`config.mk`:
```
export PLATFORM = ihp-sg13g2
export DESIGN_NAME = vga_timing_gen
export DESIGN_NICKNAME = d
export VERILOG_FILES = /design/src/rtl/vga_pkg.sv /design/src/rtl/vga_axis_counter.sv /design/src/rtl/vga_timing_gen.sv
export SDC_FILE = /design/constraint.sdc
export NUM_CORES = 1
export LEC_CHECK = 0
export ABC_AREA = 1
export BUFFER_PORTS_ARGS = -buffer_cell sg13g2_buf_2
export CORE_UTILIZATION = 50
export DETAILED_ROUTE_END_ITERATION = 10
export PLACE_DENSITY = 0.79
export SETUP_SLACK_MARGIN = 0.3
export SYNTH_ARGS = -nofsm -noshare
export SYNTH_HDL_FRONTEND = slang
export SYNTH_SLANG_ARGS = --single-unit
export TNS_END_PERCENT = 20
```
`constraint.sdc`:
```
create_clock -name i_clk -period 1.1 [get_ports i_clk]
set_input_delay 0.055 -clock i_clk [delete_from_list [all_inputs] [get_ports i_clk]]
set_output_delay 0.055 -clock i_clk [all_outputs]
set_load 0.01 [all_outputs]
```
`src/rtl/vga_pkg.sv`:
```
// Shared VGA types: mode bundles, axis region encoding and a width helper.
package vga_pkg;

  typedef struct packed {
    int unsigned h_visible;
    int unsigned h_fp;
    int unsigned h_sync;
    int unsigned h_bp;
    int unsigned v_visible;
    int unsigned v_fp;
    int unsigned v_sync;
    int unsigned v_bp;
  } vga_mode_t;

  localparam vga_mode_t VGA_800x600_60 = '{
    h_visible: 800, h_fp: 40, h_sync: 128, h_bp: 88,
    v_visible: 600, v_fp: 1,  v_sync: 4,   v_bp: 23
  };

  localparam vga_mode_t VGA_640x480_60 = '{
    h_visible: 640, h_fp: 16, h_sync: 96, h_bp: 48,
    v_visible: 480, v_fp: 10, v_sync: 2,  v_bp: 33
  };

  // Axis regions in raster order.
  typedef enum logic [1:0] {VISIBLE, FRONT, SYNC, BACK} region_t;

  // Bits needed to hold values 0..v-1.
  function automatic int unsigned clog2(input int unsigned v);
    int unsigned r;
    r = 0;
    for (int unsigned i = 0; i < 32; i++) begin
      if ((32'd1 << i) < v) r = i + 1;
    end
    return r;
  endfunction

endpackage

```
`src/rtl/vga_axis_counter.sv`:
```
// One raster axis: wrapping counter with region decode; step acts as carry-in.
module vga_axis_counter #(
  parameter int unsigned VISIBLE = 800,
  parameter int unsigned FP      = 40,
  parameter int unsigned SYNC    = 128,
  parameter int unsigned BP      = 88,
  parameter int unsigned W       = vga_pkg::clog2(VISIBLE + FP + SYNC + BP)
) (
  input  logic             clk,
  input  logic             rst_n,
  input  logic             step,
  output logic [W-1:0]     count,
  output vga_pkg::region_t region,
  output logic             wrap
);

  localparam int unsigned TOTAL       = VISIBLE + FP + SYNC + BP;
  localparam logic [W-1:0] LAST       = W'(TOTAL - 1);
  localparam logic [W-1:0] FP_START   = W'(VISIBLE);
  localparam logic [W-1:0] SYNC_START = W'(VISIBLE + FP);
  localparam logic [W-1:0] BACK_START = W'(VISIBLE + FP + SYNC);

  assign wrap = (count == LAST);

  always_ff @(posedge clk or negedge rst_n) begin
    if (!rst_n) begin
      count <= '0;
    end else if (step) begin
      count <= wrap ? '0 : count + W'(1);
    end
  end

  always_comb begin
    region = vga_pkg::VISIBLE;
    if (count >= BACK_START)      region = vga_pkg::BACK;
    else if (count >= SYNC_START) region = vga_pkg::SYNC;
    else if (count >= FP_START)   region = vga_pkg::FRONT;
  end

endmodule

```
`src/rtl/vga_timing_gen.sv`:
```
// VGA raster timing generator with sync/blank delay matched to the pixel source.
// Define VGA_TPG_EN to add i_tpg_sel and the built-in test pattern.
module vga_timing_gen
  import vga_pkg::*;
#(
  parameter int unsigned H_VISIBLE  = VGA_800x600_60.h_visible,
  parameter int unsigned H_FP       = VGA_800x600_60.h_fp,
  parameter int unsigned H_SYNC     = VGA_800x600_60.h_sync,
  parameter int unsigned H_BP       = VGA_800x600_60.h_bp,
  parameter int unsigned V_VISIBLE  = VGA_800x600_60.v_visible,
  parameter int unsigned V_FP       = VGA_800x600_60.v_fp,
  parameter int unsigned V_SYNC     = VGA_800x600_60.v_sync,
  parameter int unsigned V_BP       = VGA_800x600_60.v_bp,
  parameter bit          H_SYNC_POL = 1'b1,
  parameter bit          V_SYNC_POL = 1'b1,
  parameter int unsigned COLOR_BITS = 2,
  parameter int unsigned SCALE_LOG2 = 2,
  parameter int unsigned PIX_LAT    = 1,
  localparam int unsigned HW = clog2(H_VISIBLE + H_FP + H_SYNC + H_BP),
  localparam int unsigned VW = clog2(V_VISIBLE + V_FP + V_SYNC + V_BP)
) (
  input  logic                     i_clk,
  input  logic                     i_rst_n,
  input  logic                     i_en,
`ifdef VGA_TPG_EN
  input  logic                     i_tpg_sel,
`endif
  input  logic [COLOR_BITS-1:0]    i_red,
  input  logic [COLOR_BITS-1:0]    i_green,
  input  logic [COLOR_BITS-1:0]    i_blue,
  output logic [HW-1:0]            o_x,
  output logic [VW-1:0]            o_y,
  output logic [HW-SCALE_LOG2-1:0] o_cell_x,
  output logic [VW-SCALE_LOG2-1:0] o_cell_y,
  output logic                     o_de_req,
  output logic [COLOR_BITS-1:0]    o_red,
  output logic [COLOR_BITS-1:0]    o_green,
  output logic [COLOR_BITS-1:0]    o_blue,
  output logic                     o_hsync,
  output logic                     o_vsync,
  output logic                     o_de,
  output logic                     o_sol,
  output logic                     o_sof
);

  localparam int unsigned CELL = 1 << SCALE_LOG2;

  if (H_VISIBLE == 0 || H_FP == 0 || H_SYNC == 0 || H_BP == 0 ||
      V_VISIBLE == 0 || V_FP == 0 || V_SYNC == 0 || V_BP == 0 ||
      (H_VISIBLE % CELL) != 0 || (V_VISIBLE % CELL) != 0 ||
      PIX_LAT > 8 || COLOR_BITS == 0) begin : g_bad_params
    $error("vga_timing_gen: illegal timing/scale parameters");
  end

  region_t h_region, v_region;
  logic    h_wrap, v_wrap;
  logic    at_sol, at_sof;
  logic    raw_hs, raw_vs, raw_de;
  logic    tap_hs, tap_vs, tap_de;
  logic [COLOR_BITS-1:0] red_src, green_src, blue_src;

  vga_axis_counter #(
    .VISIBLE(H_VISIBLE), .FP(H_FP), .SYNC(H_SYNC), .BP(H_BP), .W(HW)
  ) u_h_axis (
    .clk(i_clk), .rst_n(i_rst_n), .step(i_en),
    .count(o_x), .region(h_region), .wrap(h_wrap)
  );

  vga_axis_counter #(
    .VISIBLE(V_VISIBLE), .FP(V_FP), .SYNC(V_SYNC), .BP(V_BP), .W(VW)
  ) u_v_axis (
    .clk(i_clk), .rst_n(i_rst_n), .step(i_en & h_wrap),
    .count(o_y), .region(v_region), .wrap(v_wrap)
  );

  assign o_cell_x = o_x[HW-1:SCALE_LOG2];
  assign o_cell_y = o_y[VW-1:SCALE_LOG2];
  assign raw_hs   = (h_region == SYNC);
  assign raw_vs   = (v_region == SYNC);
  assign raw_de   = (h_region == VISIBLE) && (v_region == VISIBLE);
  assign o_de_req = raw_de;

  // Flags track "counter sits at line/frame start"; reset parks both at 0,0.
  always_ff @(posedge i_clk or negedge i_rst_n) begin
    if (!i_rst_n) begin
      at_sol <= 1'b1;
      at_sof <= 1'b1;
    end else if (i_en) begin
      at_sol <= h_wrap;
      at_sof <= h_wrap & v_wrap;
    end
  end

  assign o_sol = i_en & i_rst_n & at_sol;
  assign o_sof = i_en & i_rst_n & at_sof;

`ifdef VGA_TPG_EN
  localparam int unsigned PW = 3 + HW + VW;
  logic [HW-1:0] tap_x;
  logic [VW-1:0] tap_y;
  logic [PW-1:0] raw, tap;
  assign raw   = {raw_de, raw_hs, raw_vs, o_x, o_y};
  assign tap_x = tap[HW+VW-1:VW];
  assign tap_y = tap[VW-1:0];
`else
  localparam int unsigned PW = 3;
  logic [PW-1:0] raw, tap;
  assign raw = {raw_de, raw_hs, raw_vs};
`endif

  assign {tap_de, tap_hs, tap_vs} = tap[PW-1:PW-3];

  // Active-high delay line; all-zero is the inactive (blanked, no sync) state.
  if (PIX_LAT == 0) begin : g_no_delay
    assign tap = raw;
  end else begin : g_delay
    logic [PIX_LAT-1:0][PW-1:0] dly;
    always_ff @(posedge i_clk or negedge i_rst_n) begin
      if (!i_rst_n) begin
        dly <= '0;
      end else if (i_en) begin
        dly[0] <= raw;
        for (int k = 1; k < PIX_LAT; k++) dly[k] <= dly[k-1];
      end
    end
    assign tap = dly[PIX_LAT-1];
  end

  always_comb begin
    red_src   = i_red;
    green_src = i_green;
    blue_src  = i_blue;
`ifdef VGA_TPG_EN
    if (i_tpg_sel) begin
      red_src   = COLOR_BITS'(tap_x >> SCALE_LOG2) & COLOR_BITS'(tap_y >> SCALE_LOG2);
      green_src = COLOR_BITS'(tap_x >> (SCALE_LOG2 + 3));
      blue_src  = COLOR_BITS'(tap_y >> (SCALE_LOG2 + 3));
    end
`endif
  end

  // Output stage: polarity applied here, colour blanked outside delayed de.
  always_ff @(posedge i_clk or negedge i_rst_n) begin
    if (!i_rst_n) begin
      o_hsync <= !H_SYNC_POL;
      o_vsync <= !V_SYNC_POL;
      o_de    <= 1'b0;
      o_red   <= '0;
      o_green <= '0;
      o_blue  <= '0;
    end else if (i_en) begin
      o_hsync <= tap_hs ? H_SYNC_POL : !H_SYNC_POL;
      o_vsync <= tap_vs ? V_SYNC_POL : !V_SYNC_POL;
      o_de    <= tap_de;
      o_red   <= tap_de ? red_src   : '0;
      o_green <= tap_de ? green_src : '0;
      o_blue  <= tap_de ? blue_src  : '0;
    end
  end

endmodule

```
==> results of run 1 <==
Yosys cell counts:
master,instances,area [sq um]
sg13g2_a21oi_1,11,99.79
sg13g2_buf_1,19,137.9
sg13g2_dfrbpq_1,35,1715
sg13g2_inv_1,29,157.9
sg13g2_inv_2,1,7.258
sg13g2_mux2_1,2,36.29
sg13g2_nand2_1,28,203.2
sg13g2_nand2_2,1,10.89
sg13g2_nand2b_1,3,27.22
sg13g2_nand3_1,11,99.79
sg13g2_nand3b_1,1,12.70
sg13g2_nand4_1,2,21.77
sg13g2_nor2_1,11,79.83
sg13g2_nor2_2,2,21.77
sg13g2_nor2b_1,5,45.36
sg13g2_nor2b_2,1,12.70
sg13g2_nor3_1,7,63.50
sg13g2_nor4_1,2,21.77
sg13g2_o21ai_1,10,90.72
sg13g2_xnor2_1,10,145.2
sg13g2_xor2_1,3,43.55
layout make-up:
type | count | share of cell area, %
Clock buffer | 11 | 3.515
Clock inverter | 5 | 0.6591
Inverter | 30 | 4.086
Multi-Input combinational cell | 110 | 26.98
Sequential cell | 35 | 41.70
Timing Repair Buffer | 109 | 23.07
worst min-delay path, delay by kind of cell:
kind	cells	cell delay, ns
AOI/OAI and AO/OA	1	0.06
buffers and inverters	2	0.09
how the worst max path moves through the flow:
stage                                    end              start  slack [ns]  cells past startpoint
final                      u_h_axis.count[2]  u_h_axis.count[1]        0.01                     11
after floorplan            u_v_axis.count[5]  u_h_axis.count[0]        0.08                      7
after CTS                  u_v_axis.count[9]  u_h_axis.count[0]        0.08                      9
after detailed placement   u_v_axis.count[4]  u_h_axis.count[2]       0.002                      8
after global routing      u_h_axis.count[10]  u_h_axis.count[1]       -0.04                      9
after global placement    u_h_axis.count[10]  u_h_axis.count[2]        0.04                      9
metal layers:
metal,GRT usage [%],up-vias,routed length (um)
Metal1,-,832,-
Metal5,0,-,0
Metal2,17.37,684,3403
Metal3,11.67,27,2859
Metal4,0,0,152
registers in the layout, indices dropped and copies added, names as in the netlist:
| name | flops |
|---|---|
| u_h_axis.count | 11 |
| at_sof | 1 |
| o_de | 1 |
| o_hsync | 1 |
| g_delay.dly | 3 |
| o_green | 2 |
| o_blue | 2 |
| at_sol | 1 |
| o_red | 2 |
| o_vsync | 1 |
| u_v_axis.count | 10 |
logic make-up (layout without fill, tap and decap cells):
logic type      Yosys count  in the layout  share of synthesized area [%]
xor+xnor                 13             13                          6.179
flops                    35             35                          56.15
mux                       2              2                          1.188
simple gates             74             74                          20.32
buf+inv                  49            155                          9.923
compound gates           21             21                          6.239
layout by cell type, fill, tap and decap left out:
cell type,instances
sg13g2_nor2b_1,4
sg13g2_nand2_2,5
sg13g2_a21oi_1,10
sg13g2_nor2b_2,2
sg13g2_o21ai_1,10
sg13g2_xor2_1,3
sg13g2_buf_2,65
sg13g2_buf_1,41
sg13g2_nand3b_1,1
sg13g2_mux2_1,2
sg13g2_xnor2_1,10
sg13g2_nor2_2,7
sg13g2_dlygate4sd3_1,4
sg13g2_buf_4,10
sg13g2_inv_1,34
sg13g2_dfrbpq_1,31
sg13g2_nor3_2,2
sg13g2_nand3_1,11
sg13g2_dfrbpq_2,4
sg13g2_nor2_1,6
sg13g2_nor3_1,5
sg13g2_nand4_1,2
sg13g2_a21oi_2,1
sg13g2_nand2_1,24
sg13g2_nor4_2,2
sg13g2_inv_4,1
sg13g2_nand2b_1,3
power by group:
group          total (mW)  switching (mW)  internal (mW)
logic               0.717           0.366          0.351
clock network       0.646           0.313          0.334
registers            1.97          0.0663           1.90
total                3.33           0.745           2.59
what timing repair did:
item | 4_1_cts | 5_1_grt
gates resized for setup | 8 | 14
setup buffers | 18 | 2
gates cloned | 0 | 0
pin swaps | 8 | 10
setup endpoints to repair | 21 | 23
hold buffers | 1 | 3
endpoints found under the hold margin | 1 | 3
==> flow_summary.ini, run 1 <==
[synthesis]
yosys_warnings = 1
synth_area_per_inst_sq_um = 15.74
synth.distinct_cells = 21
combined_area_of_all_synthesized_cells_sq_um = 3054
post_synth_inst_count = 194
synthesis.nets = 203
synth-seq-cells = 35
synth_sequential_area_ratio_pct = 56.15

[clocking]
cts_htree_levels = 3
clock-root-buffer = sg13g2_buf_4
clk-insertion-delay-late_ns = 0.22
tritoncts = done
clk_path_buf_depth = 2
clock-sinks = 35
clock_transition_at_the_registers_of_the_reported_paths_ns = 0.04
cts-buffers-inserted = 9

[critical_path]
worstRegToRegCells = 11
crit_type = reg2reg
worst-endpoint-required_ns = 1.20
crit_top_cell = sg13g2_buf_1
worstSetupEndpointType = flip-flop
timing.rr.start = u_h_axis.count[1]
critical_path_buf_inv_count = 8
critPathTopFamily = buffers and inverters
critical_path.reg2reg.endpoint = u_h_axis.count[2]
cp_max_fo = 4
worstSetupStartpointType = flip-flop
critical-path-slowest-cell = sg13g2_dfrbpq_2
worst_path_arrival_ns = 1.19
timing.critical_path.cells = nand2_2 -> nor2_2 -> buf_1 -> buf_1 -> buf_1 -> buf_1 -> buf_1 -> buf_1 -> buf_1 -> buf_1 -> nor2_1
timing.critical_path.slowest_cell_delay_ns = 0.20
worst-r2r-setup-slack_ns = 0.01

[pwr]
power_density_nw_per_um2 = 807.5
report.power.total_mw = 3.335
vdd_drop_max_v = 0.005693
leakage_nw = 133.2

[timing]
holdWs_ns = 0.01977
drv_fanout = 0
timing_worst_slew_pin_value_ns = 0.2500
slew-limit-headroom_pct = 90.03
grt_setup_unrepaired = yes
final_period_minus_worst_setup_slack_ns = 1.088
layout_setup_ws_ns = 0.01244
final_hold_viol_count = 0
fin_crit_sh_pct = 98.87
fin_skew_ns = 0.006576
finalSetupViolCount = 0
max_clock_freq_mhz = 919.5
number_of_max_slew_violations_in_the_final_report = 0
totalNegativeSetupSlack_ns = 0

[drt]
final_antenna_net_count = 0
first_drt_iteration_drcs = 70
routed_wirelength_mm = 6.416
detail_route.drc_violations = 0
routed_wire_length_per_instance_um = 21.39
routed_via_density = 5.143
detailroute.via_count = 1543
drt_first_pass_iters = 4

[die]
core_sq_um = 5879
die_x_um = 113.2
tapcell.inserted = 0
initial_core_utilization_pct = 51.94
core.rowCount = 20
die_height_um = 113.2
io_pins = 59
die_area_sq_um = 12800

[cells_and_area]
final_area_sq_um = 4130
post_layout_nonfiller_instances = 300
multi_input_area_sq_um = 1114
num-fill-cells = 294
final-seq-area_sq_um = 1722
area_delta_synth_final_pct = 35.23
nets = 304
num_antenna_cells = 0
final_core_density_pct = 70.25
ratio_of_cells_with_drive_above_1_in_the_final_layout_pct = 33.00

[hold_path]
holdCritStartpoint = i_green[0]
worst_hold_path.endpoint = o_green[0]
holdPathStages = 3
hold_path_class = in2reg

[placement]
dpl-instance-area_sq_um = 3651
last_weighted_congestion_value_of_the_routability_driven_placer = 0.5089
dp_slack_ns = 0.001656
place.detailed.instances = 260
detailed_place_hpwl_mm = 4.602
port_buffers = 58

[grt]
initial_antenna_violation_count = 0
grt_usage_pct = 7.095
overflow = 0
first_global_vias = 1601
pin_count_of_the_biggest_net_entering_global_routing = 9
grt_first_pass_wirelength_mm = 9.849

[outcome]
result_of_the_run = complete, no violations

[job]
drv.max_cap_violation_count = 0
Note: power is estimated with default switching activity, not from simulation.
==> inputs of run 2 (changes only) <==
--- a/config.mk
+++ b/config.mk
@@ -7,6 +7,7 @@
 export LEC_CHECK = 0
 export ABC_AREA = 1
 export BUFFER_PORTS_ARGS = -buffer_cell sg13g2_buf_2
+export CORE_MARGIN = 30
 export CORE_UTILIZATION = 50
 export DETAILED_ROUTE_END_ITERATION = 10
 export PLACE_DENSITY = 0.79
==> flow_summary.ini, run 2 (synthesized netlist as in run 1, its figures left out) <==
[cells_and_area]
final-seq-area_sq_um = 1724
most-common-layout-cells = 61 x sg13g2_buf_2, 38 x sg13g2_buf_1, 33 x sg13g2_inv_1, 30 x sg13g2_dfrbpq_1, 23 x sg13g2_nand2_1
registers.top_by_ff_count = u_h_axis.count
ratio_of_cells_with_drive_above_1_in_the_final_layout_pct = 33.22
post_layout_nonfiller_instances = 292
num_antenna_cells = 0
top_regs = u_h_axis.count x11, u_v_axis.count x10, g_delay.dly x3
final_core_density_pct = 68.95
num-fill-cells = 292
nets = 296
area_delta_synth_final_pct = 32.74
final_common_cell = sg13g2_buf_2
largest_register_ff_count = 11
multi_input_area_sq_um = 1110

[placement]
place.detailed.instances = 260
detailed_place_hpwl_mm = 5.539
port_buffers = 58
last_weighted_congestion_value_of_the_routability_driven_placer = 0.5234

[grt]
grt_usage_pct = 4.968
pin_count_of_the_biggest_net_entering_global_routing = 9
overflow = 0
initial_antenna_violation_count = 0
grt_first_pass_wirelength_mm = 10.32
first_global_vias = 1525

[pwr]
vdd_drop_max_v = 0.008375
p_sw_mw = 0.7157
leakage_nw = 138.8
internal_power_mw = 2.562
power.share.switching_pct = 21.83
seqPwrFrac_pct = 60.5
power_density_nw_per_um2 = 808.8
p_comb_share_pct = 20.3
portion_of_total_power_attributed_to_the_clock_network_pct = 19.2

[timing]
final_hold_viol_count = 0
finalSetupViolCount = 0
grt_setup_unrepaired = yes
number_of_max_slew_violations_in_the_final_report = 0
slew-limit-headroom_pct = 90.56
timing_worst_slew_pin_value_ns = 0.2366
fin_crit_sh_pct = 95.33
drv_fanout = 0
final_period_minus_worst_setup_slack_ns = 1.049
max_clock_freq_mhz = 953.6
fin_skew_ns = 0.004201

[die]
initial_core_utilization_pct = 51.94
die_x_um = 138.2
io_pins = 59
tapcell.inserted = 0
die_area_sq_um = 19090
core_sq_um = 5879
die_height_um = 138.2
core.rowCount = 20

[drt]
wl_metal3_mm = 3.178
detailroute.via_count = 1472
metal4WireLength_um = 120
routedLengthmetal2_mm = 3.679
drt_first_pass_iters = 4
detail_route.drc_violations = 0
first_drt_iteration_drcs = 87
routed_wire_length_per_instance_um = 23.90
final_antenna_net_count = 0
routed_wirelength_mm = 6.978
routed_via_density = 5.041

[hold_path]
hold_path_class = in2reg
holdPathStages = 3
holdCritStartpoint = i_green[0]

[critical_path]
worstRegToRegCells = 7
timing.rr.start = u_h_axis.count[0]
worstSetupStartpointType = flip-flop
cp-startpoint = u_h_axis.count[0]
worst-endpoint-required_ns = 1.20
crit_type = reg2reg
critical-path-slowest-cell = sg13g2_dfrbpq_2
timing.critical_path.slowest_cell_delay_ns = 0.20
critPathTopFamily = simple AND/OR/NAND/NOR gates
timing.critical_path.cells = nand2_2 -> nor2_2 -> nand3_1 -> nor2_2 -> nand3_1 -> inv_2 -> nor3_2
critical_path_buf_inv_count = 1
worstSetupEndpointType = flip-flop
worst-path-stages = 7
cp_max_fo = 5
worst_path_arrival_ns = 1.15

[clocking]
cts_htree_levels = 3
clk_path_buf_depth = 2
clock_transition_at_the_registers_of_the_reported_paths_ns = 0.04
tritoncts = done
clock-sinks = 35
cts-buffers-inserted = 9
clk-insertion-delay-late_ns = 0.22
clock-root-buffer = sg13g2_buf_4

[job]
drv.max_cap_violation_count = 0

[outcome]
result_of_the_run = complete, no violations
[run 2: power groups by stage]
stage / Clock (mW) / Sequential [mW] / Combinational (mW)
floorplan: 0 / 2.06 / 0.267
global placement: 0 / 2.01 / 0.616
detailed placement: 0 / 2.01 / 0.619
CTS: 0.649 / 1.98 / 0.684
global route: 0.700 / 2.00 / 0.750
finish: 0.628 / 1.98 / 0.667
[run 2: what timing repair did]
action,in CTS,in global routing
hold buffers,1,3
pin swaps,6,8
setup buffers,10,2
endpoints found under the setup margin,21,22
endpoints found under the hold margin,1,3
gates cloned,0,0
resized for setup,8,12
[run 2: layout make-up]
type / instances / area share [%]
sequential: 35 / 42.52
multi-input combinational: 110 / 27.39
timing repair buffer: 101 / 21.71
inverter: 30 / 4.118
clock buffer: 11 / 3.581
clock inverter: 5 / 0.6714
[run 2: metal layers]
metal / global-route usage, % / vias up / share of wire [%]
Metal4: 0 / 0 / 1.7
Metal2: 11.86 / 625 / 53
Metal1: - / 818 / -
Metal5: 0 / - / 0
Metal3: 8.383 / 29 / 46
[run 2: path summary, 6_finish.rpt]
| check | to | slack (ns) |
|---|---|---|
| min in group asynchronous | u_v_axis.count[1] | 0.18 |
| max | u_v_axis.count[6] | 0.05 |
| max in group asynchronous | at_sof | 0.74 |
| min reg2reg | g_delay.dly[1] | 0.29 |
| max reg2reg | u_v_axis.count[6] | 0.05 |
| min | o_green[0] | 0.02 |
[run 2: worst register-to-register path, stage delays in order (launching register included)]
cell and delay [ns]:
sg13g2_dfrbpq_2 0.20, sg13g2_nand2_2 0.05, sg13g2_nor2_2 0.08, sg13g2_nand3_1 0.12
sg13g2_nor2_2 0.14, sg13g2_nand3_1 0.20, sg13g2_inv_2 0.09, sg13g2_nor3_2 0.05
[run 2: stage by stage]
| stage | TNS [ns] | area (sq um) | hold slack [ns] | setup WS [ns] | total power, mW |
|---|---|---|---|---|---|
| after floorplan | 0 | 3066 | 0.1520 | 0.08124 | 2.324 |
| after global placement | 0 | 3651 | 0.2335 | 0.03917 | 2.622 |
| after detailed placement | -0.01058 | 3651 | 0.2342 | -0.01058 | 2.633 |
| after CTS | 0 | 3948 | 0.0005876 | 0.07335 | 3.314 |
| after global routing | -0.2796 | 4053 | 0.0008519 | -0.05054 | 3.445 |
| final | 0 | 4053 | 0.01988 | 0.05135 | 3.278 |
